**src/rtl/alu_issue_ctrl.sv**
```systemverilog
// Issue/writeback sequencer driving the ALU operand interface.
// Four-cycle instruction flow: accept, operand read, ALU execute, conditional writeback.
module alu_issue_ctrl #(
  parameter int DATA_W = 16,
  parameter int NREGS  = 8,
  parameter int ADDR_W = 3
) (
  input  logic              clk,
  input  logic              rst_n,
  input  logic              instr_valid,
  output logic              instr_ready,
  input  logic [15:0]       instr,
  output logic [1:0]        alu_cond,
  output logic [3:0]        alu_op,
  output logic [DATA_W-1:0] alu_reg1,
  output logic [DATA_W-1:0] alu_reg2,
  output logic [6:0]        alu_ld_sh,
  input  logic [DATA_W-1:0] alu_result,
  input  logic [3:0]        alu_flags,
  output logic              wb_en,
  output logic [ADDR_W-1:0] wb_addr,
  output logic [DATA_W-1:0] wb_data,
  output logic              done,
  output logic [3:0]        flags_out,
  input  logic [ADDR_W-1:0] dbg_addr,
  output logic [DATA_W-1:0] dbg_data
);

  typedef enum logic [1:0] {
    IDLE = 2'd0,
    READ = 2'd1,
    EXEC = 2'd2,
    WB   = 2'd3
  } state_t;

  state_t              state_r;
  state_t              state_nxt_s;

  logic [15:0]         ir_r;
  logic [15:0]         ir_nxt_s;
  logic [DATA_W-1:0]   regs_r [NREGS];

  logic                instr_ready_r, instr_ready_nxt_s;
  logic [1:0]          alu_cond_r, alu_cond_nxt_s;
  logic [3:0]          alu_op_r, alu_op_nxt_s;
  logic [DATA_W-1:0]   alu_reg1_r, alu_reg1_nxt_s;
  logic [DATA_W-1:0]   alu_reg2_r, alu_reg2_nxt_s;
  logic [6:0]          alu_ld_sh_r, alu_ld_sh_nxt_s;
  logic                wb_en_r, wb_en_nxt_s;
  logic [ADDR_W-1:0]   wb_addr_r, wb_addr_nxt_s;
  logic [DATA_W-1:0]   wb_data_r, wb_data_nxt_s;
  logic                done_r, done_nxt_s;
  logic [3:0]          flags_r;
  logic                flag_upd_r, flag_upd_nxt_s;
  logic [3:0]          flag_new_r, flag_new_nxt_s;
  logic                pass_s;

  // Condition codes are tested against the architectural {N,Z,C,V}.
  function automatic logic cond_pass(input logic [1:0] cond, input logic [3:0] nzcv);
    logic ok;
    case (cond)
      2'b00:   ok = 1'b1;
      2'b01:   ok = nzcv[2];
      2'b10:   ok = ~nzcv[2];
      2'b11:   ok = nzcv[3];
      default: ok = 1'b0;
    endcase
    return ok;
  endfunction

  function automatic logic op_writes(input logic [3:0] op);
    return (op <= 4'd10);
  endfunction

  function automatic logic op_sets_flags(input logic [3:0] op);
    logic sets;
    case (op)
      4'd0, 4'd1, 4'd2, 4'd11: sets = 1'b1;
      default:                 sets = 1'b0;
    endcase
    return sets;
  endfunction

  // State register.
  always_ff @(posedge clk or negedge rst_n) begin
    if (!rst_n) begin
      state_r <= IDLE;
    end else begin
      state_r <= state_nxt_s;
    end
  end

  // Next-state logic: one accept, then a fixed READ/EXEC/WB walk.
  always_comb begin
    state_nxt_s = state_r;
    case (state_r)
      IDLE: begin
        if (instr_valid) begin
          state_nxt_s = READ;
        end else begin
          state_nxt_s = IDLE;
        end
      end
      READ:    state_nxt_s = EXEC;
      EXEC:    state_nxt_s = WB;
      WB:      state_nxt_s = IDLE;
      default: state_nxt_s = IDLE;
    endcase
  end

  assign pass_s = cond_pass(ir_r[15:14], flags_r);

  // Output logic: next values for every registered output and pipeline field.
  always_comb begin
    ir_nxt_s          = ir_r;
    instr_ready_nxt_s = (state_nxt_s == IDLE);
    alu_cond_nxt_s    = alu_cond_r;
    alu_op_nxt_s      = alu_op_r;
    alu_reg1_nxt_s    = alu_reg1_r;
    alu_reg2_nxt_s    = alu_reg2_r;
    alu_ld_sh_nxt_s   = alu_ld_sh_r;
    wb_en_nxt_s       = 1'b0;
    wb_addr_nxt_s     = {ADDR_W{1'b0}};
    wb_data_nxt_s     = {DATA_W{1'b0}};
    done_nxt_s        = 1'b0;
    flag_upd_nxt_s    = 1'b0;
    flag_new_nxt_s    = flag_new_r;
    case (state_r)
      IDLE: begin
        if (instr_valid) begin
          ir_nxt_s = instr;
        end else begin
          ir_nxt_s = ir_r;
        end
      end
      READ: begin
        alu_cond_nxt_s  = ir_r[15:14];
        alu_op_nxt_s    = ir_r[13:10];
        alu_reg1_nxt_s  = regs_r[ir_r[6:4]];
        alu_reg2_nxt_s  = regs_r[ir_r[3:1]];
        alu_ld_sh_nxt_s = ir_r[6:0];
      end
      EXEC: begin
        // WB outputs are registered, so the decision is taken as EXEC closes.
        done_nxt_s     = 1'b1;
        flag_new_nxt_s = alu_flags;
        flag_upd_nxt_s = pass_s & op_sets_flags(ir_r[13:10]);
        if (pass_s && op_writes(ir_r[13:10])) begin
          wb_en_nxt_s   = 1'b1;
          wb_addr_nxt_s = ir_r[9:7];
          wb_data_nxt_s = alu_result;
        end else begin
          wb_en_nxt_s   = 1'b0;
          wb_addr_nxt_s = {ADDR_W{1'b0}};
          wb_data_nxt_s = {DATA_W{1'b0}};
        end
      end
      WB: begin
        flag_new_nxt_s = flag_new_r;
      end
      default: begin
        ir_nxt_s = ir_r;
      end
    endcase
  end

  // Output and pipeline registers.
  always_ff @(posedge clk or negedge rst_n) begin
    if (!rst_n) begin
      ir_r          <= 16'h0000;
      instr_ready_r <= 1'b1;
      alu_cond_r    <= 2'b00;
      alu_op_r      <= 4'b0000;
      alu_reg1_r    <= {DATA_W{1'b0}};
      alu_reg2_r    <= {DATA_W{1'b0}};
      alu_ld_sh_r   <= 7'b0000000;
      wb_en_r       <= 1'b0;
      wb_addr_r     <= {ADDR_W{1'b0}};
      wb_data_r     <= {DATA_W{1'b0}};
      done_r        <= 1'b0;
      flag_upd_r    <= 1'b0;
      flag_new_r    <= 4'b0000;
    end else begin
      ir_r          <= ir_nxt_s;
      instr_ready_r <= instr_ready_nxt_s;
      alu_cond_r    <= alu_cond_nxt_s;
      alu_op_r      <= alu_op_nxt_s;
      alu_reg1_r    <= alu_reg1_nxt_s;
      alu_reg2_r    <= alu_reg2_nxt_s;
      alu_ld_sh_r   <= alu_ld_sh_nxt_s;
      wb_en_r       <= wb_en_nxt_s;
      wb_addr_r     <= wb_addr_nxt_s;
      wb_data_r     <= wb_data_nxt_s;
      done_r        <= done_nxt_s;
      flag_upd_r    <= flag_upd_nxt_s;
      flag_new_r    <= flag_new_nxt_s;
    end
  end

  // Architectural state commits on the edge that closes WB.
  always_ff @(posedge clk or negedge rst_n) begin
    if (!rst_n) begin
      for (int i = 0; i < NREGS; i++) begin
        regs_r[i] <= {DATA_W{1'b0}};
      end
      flags_r <= 4'b0000;
    end else begin
      if ((state_r == WB) && wb_en_r) begin
        regs_r[wb_addr_r] <= wb_data_r;
      end
      if ((state_r == WB) && flag_upd_r) begin
        flags_r <= flag_new_r;
      end
    end
  end

  assign instr_ready = instr_ready_r;
  assign alu_cond    = alu_cond_r;
  assign alu_op      = alu_op_r;
  assign alu_reg1    = alu_reg1_r;
  assign alu_reg2    = alu_reg2_r;
  assign alu_ld_sh   = alu_ld_sh_r;
  assign wb_en       = wb_en_r;
  assign wb_addr     = wb_addr_r;
  assign wb_data     = wb_data_r;
  assign done        = done_r;
  assign flags_out   = flags_r;
  assign dbg_data    = regs_r[dbg_addr];

endmodule

```
**config.mk**
```make
export PLATFORM = asap7
export DESIGN_NAME = alu_issue_ctrl
export DESIGN_NICKNAME = d
export VERILOG_FILES = /design/src/rtl/alu_issue_ctrl.sv
export SDC_FILE = /design/constraint.sdc
export NUM_CORES = 1
export LEC_CHECK = 0
export BUFFER_PORTS_ARGS = -buffer_cell BUFx2_ASAP7_75t_R
export CORE_MARGIN = 2.5
export CORE_UTILIZATION = 40
export CORNER = TC
export DETAILED_ROUTE_END_ITERATION = 10
export MAX_ROUTING_LAYER = M5
export PLACE_DENSITY = 0.62
export SKIP_LAST_GASP = 1
export SLEW_MARGIN = 20
export SYNTH_ARGS = -nofsm -noshare
export SYNTH_HDL_FRONTEND = slang
export SYNTH_SLANG_ARGS = --single-unit
```
**constraint.sdc**
```tcl
# times in ps, capacitances in fF
create_clock -name clk -period 672 [get_ports clk]
set_input_delay 100.8 -clock clk [delete_from_list [all_inputs] [get_ports clk]]
set_output_delay 100.8 -clock clk [all_outputs]
set_load 0.5 [all_outputs]
```
==> results of run 1 <==
state kept, by name, indices dropped and copies added (netlist names), 7 cells and up:
register / flops
ir_r: 16
regs_r: 128
alu_reg2: 16
alu_reg1: 16
alu_ld_sh: 7
wb_data: 16
per-layer routing:
layer	vias up	GRT usage
M6	0	-
M7	-	-
M2	8087	0.200
M3	939	0.163
M4	103	0.0329
M1	5066	-
M5	0	0.0124
kinds of logic after synthesis:
kind of cell,Yosys count,synth area share
AO/OA/AOI/OAI,424,0.240
flip-flops,222,0.443
buffers and inverters,303,0.0928
XOR/XNOR,1,0.000845
AND/OR/NAND/NOR,481,0.223
other,1,0.000230
worst register-to-register path, delay by kind of cell (launching register included):
family          cells  stage delay [ps]
compound gates      2               61
flops               1              131
buf+inv             1               71
simple gates        2              165
cell type report:
type                    count  area (µm²)  area share
clock buffers              23        5.50      0.0259
clock inverters             1      0.0729    0.000344
inverters                 180        7.89      0.0372
multi-input cells         906        88.0       0.415
flip-flops and latches    222        84.2       0.397
well taps                 158        4.61      0.0217
tie cells                 222        9.71      0.0458
repair buffers            151        12.0      0.0566
how the worst max path moves through the flow:
stage / end / slack (ps) / cells past startpoint
after global routing: dbg_data[13] / 116 / 7
after detailed placement: dbg_data[13] / 156 / 7
final: dbg_data[13] / 131 / 7
after global placement: dbg_data[12] / 160 / 7
after floorplan: dbg_data[0] / 310 / 6
after CTS: dbg_data[13] / 156 / 7
power groups by stage:
stage	registers (mW)	logic, mW	clock network [mW]
finish	0.629	0.904	0.309
global route	0.638	0.950	0.322
CTS	0.630	0.900	0.311
detailed placement	0.637	0.898	0
global placement	0.643	0.879	0
floorplan	0.602	0.755	0
metrics by stage:
| stage | worst slack, ps | hold slack (ps) | instance area, µm² | util |
|---|---|---|---|---|
| final | 131 | 14.3 | 212 | 0.458 |
| after global routing | 116 | 17.7 | 212 | 0.458 |
| after CTS | 156 | 34.6 | 212 | 0.458 |
| after detailed placement | 156 | 70.2 | 206 | 0.446 |
| after global placement | 160 | 70.9 | 206 | 0.445 |
| after floorplan | 310 | 68.6 | 200 | - |
cells in the final DEF, fill, tap and decap left out, types with 3 or more instances in the layout:
cell type	netlist	routed
NOR2x1	41	41
TIEHIx1	1	222
NAND2x1	301	301
BUFx6f	7	9
BUFx2	103	130
AO21x1	53	53
OA211x2	208	208
INVx1	179	179
BUFx3	11	14
BUFx16f	0	12
DFFASRHQNx1	222	222
AND2x2	22	22
OR3x2	3	3
AND4x1	3	3
OR3x1	101	101
AND3x1	3	3
OA21x2	162	162
BUFx8	0	7
==> impl_metrics.py, run 1 <==
metrics = {
    "run_status": {
        "status": "complete, no violations",
    },
    "logic_synthesis": {
        "synth_top_area_frac": 0.443,
        "synth-seq-cells": 222,
        "ys_top_cells_by_count": "301 x NAND2x1, 222 x DFFASRHQNx1, 208 x OA211x2",
        "synth.most_common_cell": "NAND2x1",
        "syn_avg_cell_area_um2": 0.133,
        "yosysUniqueCellTypes": 24,
        "synth_ff_type": "DFFASRHQNx1",
        "synth_top_cells_by_area": "DFFASRHQNx1 44%, NAND2x1 14%, OA211x2 13%",
        "synth_top_cell_by_area": "DFFASRHQNx1",
        "syn_area_um2": 190,
        "synth_cells": 1432,
        "async_reset_ff_frac": 1.00,
        "synth_warnings": 1,
        "yosysSeqAreaShare": 0.443,
    },
    "grt": {
        "grt_pass1_vias": 12100,
        "grt_max_degree": 113,
        "grt_use_total": 0.109,
        "grt_pass1_wl_um": 7460,
        "grt_overflow": 0,
    },
    "worst_setup_path": {
        "critPathArrivalTime_ps": 440,
        "r2r_end": "alu_reg1[3]$_DFFE_PN0P_",
        "cp.required_ps": 571,
        "critical_path.max_fanout": 81,
        "cp_slowest_stage_delay_ps": 103,
        "crit_path_frequent_cell": "BUFx2",
        "cp-start-kind": "input port",
        "crit_buf_inv": 4,
        "cp_top_family": "buffers and inverters",
        "crit_path_end_kind": "primary output",
        "worstReg2RegStart": "ir_r[5]$_DFFE_PN0P_",
        "startpoint": "dbg_addr[1]",
        "rrSetupSlack_ps": 225,
        "crit_slowest_cell": "INVx1",
        "crit_chain": "BUFx2, BUFx6f, INVx1, OA211x2, OR3x1, OA21x2, BUFx2",
        "critical_path_class": "in -> out",
        "reg2reg_depth": 5,
    },
    "clocking": {
        "cts_tree": "built",
        "clockBufferDepth": 3,
        "h-tree-depth": 1,
        "clkSinkCount": 222,
        "cts_setup_buffers": 0,
        "clock_latency_ps": 83,
        "cts_buffers": 15,
        "holdBufCountCts": 0,
        "cts-root-buf": "BUFx8",
        "post_cts_resize_count": 0,
        "cts.clk_slew.worst_paths_ps": 16,
    },
    "power": {
        "p_total_mw": 1.84,
        "comb_power_share": 0.491,
        "ir_worst_vdd_mv": 4.11,
        "pwr-share-clk": 0.167,
        "p_leak_nw": 155,
        "seqPwrFrac": 0.342,
        "power.density_mw_per_mm2": 8690,
        "p_int_mw": 1.14,
        "switching_share": 0.381,
        "p_sw_mw": 0.703,
    },
    "final_layout": {
        "syn_to_final_growth_pct": 11.7,
        "fill_cells": 2399,
        "layout-drive-gt1-share": 0.338,
        "fin_cells": 1863,
        "antennaDiodeCount": 0,
        "nNetsFinal": 1740,
    },
    "routing": {
        "wl_um": 5160,
        "drcViolationCount": 0,
        "antenna_left": 0,
        "vias": 14200,
        "wl_m3_um": 2380,
        "drtIter0Drc": 425,
        "via_per_inst": 7.62,
        "first_pass_iters": 4,
        "wl_per_cell_um": 2.77,
        "wl_m4_um": 688,
        "m2Wirelength_um": 1980,
        "highest_layer": "M5",
    },
    "sta": {
        "max-slew-margin-rel": 0.0101,
        "period_needed_ps": 541,
        "hold_viol_final": 0,
        "setup_viol": 0,
        "max_slew.worst_pin.slew_ps": 317,
        "slew_violations": 0,
        "fin_tns_setup_ps": 0,
        "max_freq_mhz": 1850,
        "fin_crit_sh": 0.805,
        "rsz0062_at_grt": "no",
        "finClkSkew_ps": 7.54,
    },
    "floorplanning": {
        "die_w_um": 26.8,
        "coreArea_um2": 463,
        "die_y_um": 26.8,
        "dieArea_um2": 717,
        "num_rows": 79,
        "io-pin-count": 129,
        "start_util": 0.410,
    },
    "placement": {
        "io_buffers": 128,
        "dpl.cell_count": 1839,
        "dpl.hpwl_um": 3380,
        "gp_congestion": 0.592,
    },
    "worst_hold_path": {
        "hold_path.class": "in -> async",
    },
    "job": {
        "max-cap-violations": 0,
    },
}
(Power assumes the default switching activity.)
==> inputs of run 2 (changes only) <==
clock period = 550 ps   (was 672 ps; I/O delays follow)
==> impl_metrics.py, run 2 (synthesized netlist as in run 1, its figures left out) <==
metrics = {
    "run_status": {
        "status": "complete, no violations",
    },
    "worst_setup_path": {
        "reg2reg_depth": 6,
        "crit_path_end_kind": "flop",
        "cp_top_family": "buffers and inverters",
        "cp_slowest_stage_delay_ps": 73,
        "cp.depth": 6,
        "critical_path_class": "reg -> reg",
        "critPathArrivalTime_ps": 515,
        "startpoint": "ir_r[5]$_DFFE_PN0P_",
        "rrSetupSlack_ps": 107,
        "cp-endpoint": "alu_reg1[8]$_DFFE_PN0P_",
        "cp.required_ps": 622,
        "crit_chain": "BUFx10, BUFx24, BUFx24, OA211x2, OR3x1, OA211x2",
        "worstReg2RegStart": "ir_r[5]$_DFFE_PN0P_",
        "crit_slowest_cell": "BUFx24",
        "cp-start-kind": "flop",
        "r2r_end": "alu_reg1[8]$_DFFE_PN0P_",
        "crit_buf_inv": 3,
        "critical_path.max_fanout": 72,
    },
    "floorplanning": {
        "dieArea_um2": 717,
        "die_w_um": 26.8,
        "coreArea_um2": 463,
        "start_util": 0.410,
        "die_y_um": 26.8,
        "num_rows": 79,
        "io-pin-count": 129,
    },
    "power": {
        "ir_worst_vdd_mv": 3.85,
        "p_leak_nw": 159,
        "p_total_mw": 2.26,
        "power.density_mw_per_mm2": 10600,
    },
    "final_layout": {
        "fin_cells": 1871,
        "fin_area_um2": 214,
        "final_cell_mix": "301 x NAND2x1, 222 x DFFASRHQNx1, 222 x TIEHIx1",
        "max_flop_register": "regs_r",
        "final_core_util": 0.462,
        "multiInputGateArea_um2": 88.0,
        "layout-drive-gt1-share": 0.341,
        "antennaDiodeCount": 0,
        "final_common_cell": "NAND2x1",
        "largest_reg_flops": 128,
        "syn_to_final_growth_pct": 12.6,
        "layout.area.seq_um2": 84.2,
        "nNetsFinal": 1748,
        "fill_cells": 2467,
    },
    "sta": {
        "finClkSkew_ps": 7.28,
        "rsz0062_at_grt": "no",
        "fin_ws_ps": 107,
        "fin_crit_sh": 0.805,
        "setup_viol": 0,
        "whs_ps": 9.88,
        "slew_violations": 0,
        "period_needed_ps": 443,
        "hold_viol_final": 0,
        "max_freq_mhz": 2260,
        "max_slew.worst_pin.slew_ps": 237,
        "max-slew-margin-rel": 0.259,
        "fin_tns_setup_ps": 0,
    },
    "clocking": {
        "cts_setup_buffers": 0,
        "post_cts_resize_count": 0,
        "clkSinkCount": 222,
        "cts-root-buf": "BUFx8",
        "cts_buffers": 15,
        "cts.clk_slew.worst_paths_ps": 16,
        "cts_tree": "built",
        "holdBufCountCts": 0,
        "clockBufferDepth": 3,
        "clock_latency_ps": 83,
        "h-tree-depth": 1,
    },
    "placement": {
        "dpl.cell_count": 1843,
        "dp_slack_ps": 161,
        "dpl.hpwl_um": 3390,
        "gp_congestion": 0.609,
        "io_buffers": 128,
        "placed_cell_area_um2": 207,
    },
    "routing": {
        "via_per_inst": 7.63,
        "first_pass_iters": 4,
        "wl_um": 5170,
        "vias": 14300,
        "wl_m3_um": 2450,
        "wl_m4_um": 730,
        "m2Wirelength_um": 1890,
        "drtIter0Drc": 360,
        "drcViolationCount": 0,
        "highest_layer": "M5",
        "wl_per_cell_um": 2.76,
        "antenna_left": 0,
    },
    "grt": {
        "grt_overflow": 0,
        "grt_pass1_vias": 12100,
        "grt_use_total": 0.109,
        "grt_max_degree": 130,
        "grt_pass1_wl_um": 7500,
    },
    "job": {
        "max-cap-violations": 0,
    },
    "worst_hold_path": {
        "hold_path.class": "in -> async",
    },
}
[run 2: how the worst min path moves through the flow]
stage	startpoint	endpoint	cells past startpoint
2_1_floorplan	rst_n	instr_ready$_DFF_PN1_	0
3_3_place_gp	regs_r[70]$_DFFE_PN0P_	regs_r[70]$_DFFE_PN0P_	2
3_5_place_dp	regs_r[64]$_DFFE_PN0P_	regs_r[64]$_DFFE_PN0P_	2
4_1_cts	rst_n	regs_r[100]$_DFFE_PN0P_	1
5_1_grt	rst_n	regs_r[100]$_DFFE_PN0P_	2
6_report	rst_n	regs_r[100]$_DFFE_PN0P_	2
[run 2: worst register-to-register path, delay by kind of cell (launching register included)]
| kind | cells | stage delay, ps |
|---|---|---|
| DFF | 1 | 67 |
| buffers and inverters | 3 | 206 |
| AOI/OAI and AO/OA | 2 | 131 |
| and+or+nand+nor | 1 | 30 |
[run 2: layout make-up]
cell class	count	share of cell area
clock inverter	4	0.00143
inverter	180	0.0369
multi-input combinational	906	0.412
timing repair buffer	159	0.0664
clock buffer	20	0.0231
tie	222	0.0454
tap	158	0.0215
sequential	222	0.394
[run 2: power breakdown]
part           total (mW)  switching [mW]  internal [mW]
sequential          0.765           0.146          0.619
combinational        1.13           0.542          0.589
clock               0.361           0.172          0.189
total                2.26           0.861           1.40
[run 2: layer usage]
layer | up-vias | track usage
M2 | 8123 | 0.195
M6 | 0 | -
M7 | - | -
M3 | 979 | 0.168
M4 | 90 | 0.0359
M1 | 5082 | -
M5 | 0 | 0.00937
==> inputs of run 3 (changes only) <==
ABC_AREA = 1   (was not set)
PLACE_DENSITY = 0.64   (was 0.62)
clock period = 360 ps   (was 550 ps; I/O delays follow)
==> impl_metrics.py, run 3 <==
metrics = {
    "grt": {
        "grt_use_total": 0.116,
        "grt_pass1_vias": 14600,
        "grt_overflow": 0,
        "grt_max_degree": 88,
        "grt_pass1_wl_um": 8960,
    },
    "final_layout": {
        "final_common_cell": "OAI21x1",
        "nNetsFinal": 2073,
        "max_flop_register": "regs_r",
        "final_core_util": 0.457,
        "largest_reg_flops": 128,
        "layout-drive-gt1-share": 0.204,
        "final_cell_mix": "354 x OAI21x1, 248 x NOR2x1, 222 x DFFASRHQNx1, 222 x TIEHIx1, 200 x INVx1",
        "syn_to_final_growth_pct": 12.9,
        "antennaDiodeCount": 0,
    },
    "routing": {
        "wl_m3_um": 3000,
        "drcViolationCount": 0,
        "wl_m4_um": 719,
        "wl_um": 6060,
        "drtIter0Drc": 296,
        "wl_per_cell_um": 2.74,
        "antenna_left": 0,
        "m2Wirelength_um": 2190,
        "vias": 16300,
        "first_pass_iters": 4,
        "via_per_inst": 7.35,
    },
    "worst_hold_path": {
        "hold_path.class": "in -> reg",
        "min_to": "ir_r[11]$_DFFE_PN0P_",
        "whs_path_depth": 3,
        "min_from": "instr[11]",
    },
    "floorplanning": {
        "coreArea_um2": 543,
        "dieArea_um2": 809,
        "num_rows": 86,
        "die_w_um": 28.4,
        "die_y_um": 28.4,
        "io-pin-count": 129,
        "start_util": 0.405,
    },
    "clocking": {
        "cts_buffers": 15,
        "clock_latency_ps": 87,
        "cts_tree": "built",
        "h-tree-depth": 1,
        "clockBufferDepth": 3,
        "cts_setup_buffers": 0,
        "clkSinkCount": 222,
        "cts.clk_slew.worst_paths_ps": 20,
        "cts-root-buf": "BUFx8",
    },
    "worst_setup_path": {
        "crit_buf_inv": 3,
        "crit_path_end_kind": "primary output",
        "reg2reg_depth": 7,
        "rrSetupSlack_ps": 43,
        "critical_path_class": "in -> out",
        "critical_path.max_fanout": 55,
        "cp_slowest_stage_delay_ps": 52,
        "crit_slowest_cell": "AND2x2",
        "cp-start-kind": "input port",
        "cp.required_ps": 306,
        "r2r_end": "alu_reg2[7]$_DFFE_PN0P_",
        "crit_path_frequent_cell": "BUFx2",
        "cp_top_family": "simple AND/OR/NAND/NOR gates",
        "startpoint": "dbg_addr[0]",
        "worstReg2RegStart": "state_r[0]$_DFF_PN0_",
        "critPathArrivalTime_ps": 287,
        "crit_chain": "BUFx2, BUFx6f, AND2x2, NOR2x1, OAI21x1, NAND2x1, BUFx2",
    },
    "sta": {
        "hold_viol_final": 0,
        "fin_crit_sh": 0.947,
        "max_slew.worst_pin.slew_ps": 236,
        "fin_tns_setup_ps": 0,
        "period_needed_ps": 341,
        "finClkSkew_ps": 9.67,
        "max_freq_mhz": 2930,
        "setup_viol": 0,
        "rsz0062_at_grt": "no",
        "max-slew-margin-rel": 0.262,
        "slew_violations": 0,
    },
    "run_status": {
        "status": "complete, no violations",
    },
    "logic_synthesis": {
        "synth_ff_type": "DFFASRHQNx1",
        "synth_top_cell_by_area": "DFFASRHQNx1",
        "synth_warnings": 1,
        "async_reset_ff_frac": 1.00,
        "synth_cells": 1688,
        "syn_area_um2": 220,
        "yosysUniqueCellTypes": 27,
        "synth-seq-cells": 222,
        "synth_top_cells_by_area": "DFFASRHQNx1 38%, OAI21x1 19%, NOR2x1 9.9%",
        "yosysSeqAreaShare": 0.383,
        "synth.most_common_cell": "OAI21x1",
        "ys_top_cells_by_count": "354 x OAI21x1, 248 x NOR2x1, 222 x DFFASRHQNx1",
        "syn_avg_cell_area_um2": 0.130,
        "synth_top_area_frac": 0.383,
    },
    "power": {
        "p_leak_nw": 174,
        "power.density_mw_per_mm2": 13500,
        "ir_worst_vdd_mv": 5.93,
        "p_total_mw": 3.35,
    },
    "placement": {
        "gp_congestion": 0.619,
        "dpl.hpwl_um": 4220,
        "io_buffers": 128,
    },
    "job": {
        "max-cap-violations": 0,
    },
}
[run 3: cell count changes in the layout (fill, tap and decap cells not counted), sizes merged, moves of 74 or more]
cell,delta
BUF,+92
OA21,-130
AO21,+81
NAND2,-171
OR3,-102
OA211,-208
AOI21,+74
NOR2,+210
OAI21,+354
[run 3: worst max path at each step]
| stage | cells past startpoint | endpoint | slack, ps |
|---|---|---|---|
| floorplan | 6 | regs_r[80]$_DFFE_PN0P_ | 106 |
| global placement | 7 | alu_reg2[4]$_DFFE_PN0P_ | 50 |
| detailed placement | 6 | wb_addr[0]$_DFF_PN0_ | 48 |
| CTS | 6 | dbg_data[4] | 27 |
| global route | 6 | dbg_data[4] | 13 |
| finish | 7 | dbg_data[5] | 19 |
[run 3: metal layers]
| metal | up-vias | global-route usage | share of wire |
|---|---|---|---|
| M1 | 5848 | - | - |
| M6 | 0 | - | 0 |
| M3 | 1078 | 0.187 | 0.49 |
| M7 | - | - | 0 |
| M4 | 105 | 0.0284 | 0.12 |
| M5 | 0 | 0.0131 | 0.026 |
| M2 | 9224 | 0.203 | 0.36 |
[run 3: cell families after synthesis]
family                    count (synthesis)  synth area share
AOI/OAI and AO/OA                       610             0.308
xor gates and xnor gates                  1          0.000729
buffers and inverters                   355             0.102
DFF                                     222             0.383
other                                     1          0.000199
and+or+nand+nor                         499             0.206
[run 3: timing repair]
action,in CTS,in global routing
hold buffers,47,6
setup endpoints to repair,0,0
hold endpoints to repair,98,8
resized for setup,0,0
[run 3: report_power, final]
group	switching [mW]	internal, mW
clock network	0.280	0.325
logic	1.19	0.696
registers	0.133	0.721
[run 3: area by class of cell]
cell class | instances | area [µm²]
Inverter | 210 | 9.45
Clock buffer | 21 | 5.47
Sequential cell | 222 | 84.2
Tie cell | 222 | 9.71
Tap cell | 172 | 5.02
Timing Repair Buffer | 250 | 20.7
Fill cell | 2774 | 295
Clock inverter | 4 | 0.423
Multi-Input combinational cell | 1110 | 113
[run 3: through the flow]
step           hold slack (ps)  setup WS [ps]  cell area (µm²)  cells
2_1_floorplan             27.3            106              230   1909
4_1_cts                  0.283           27.5              247   2204
3_3_place_gp              61.8           50.2              238   2132
5_1_grt                0.00986           13.1              248   2211
6_report                  3.15           19.1              248   2211
3_5_place_dp              61.7           48.1              238   2132
[run 3: worst reg2reg max path, delay by kind of cell, from the launching register on]
kind,cells,stage delay [ps]
buffers and inverters,3,96
AND/OR/NAND/NOR,3,90
flip-flops,1,84
AO/OA/AOI/OAI,1,23
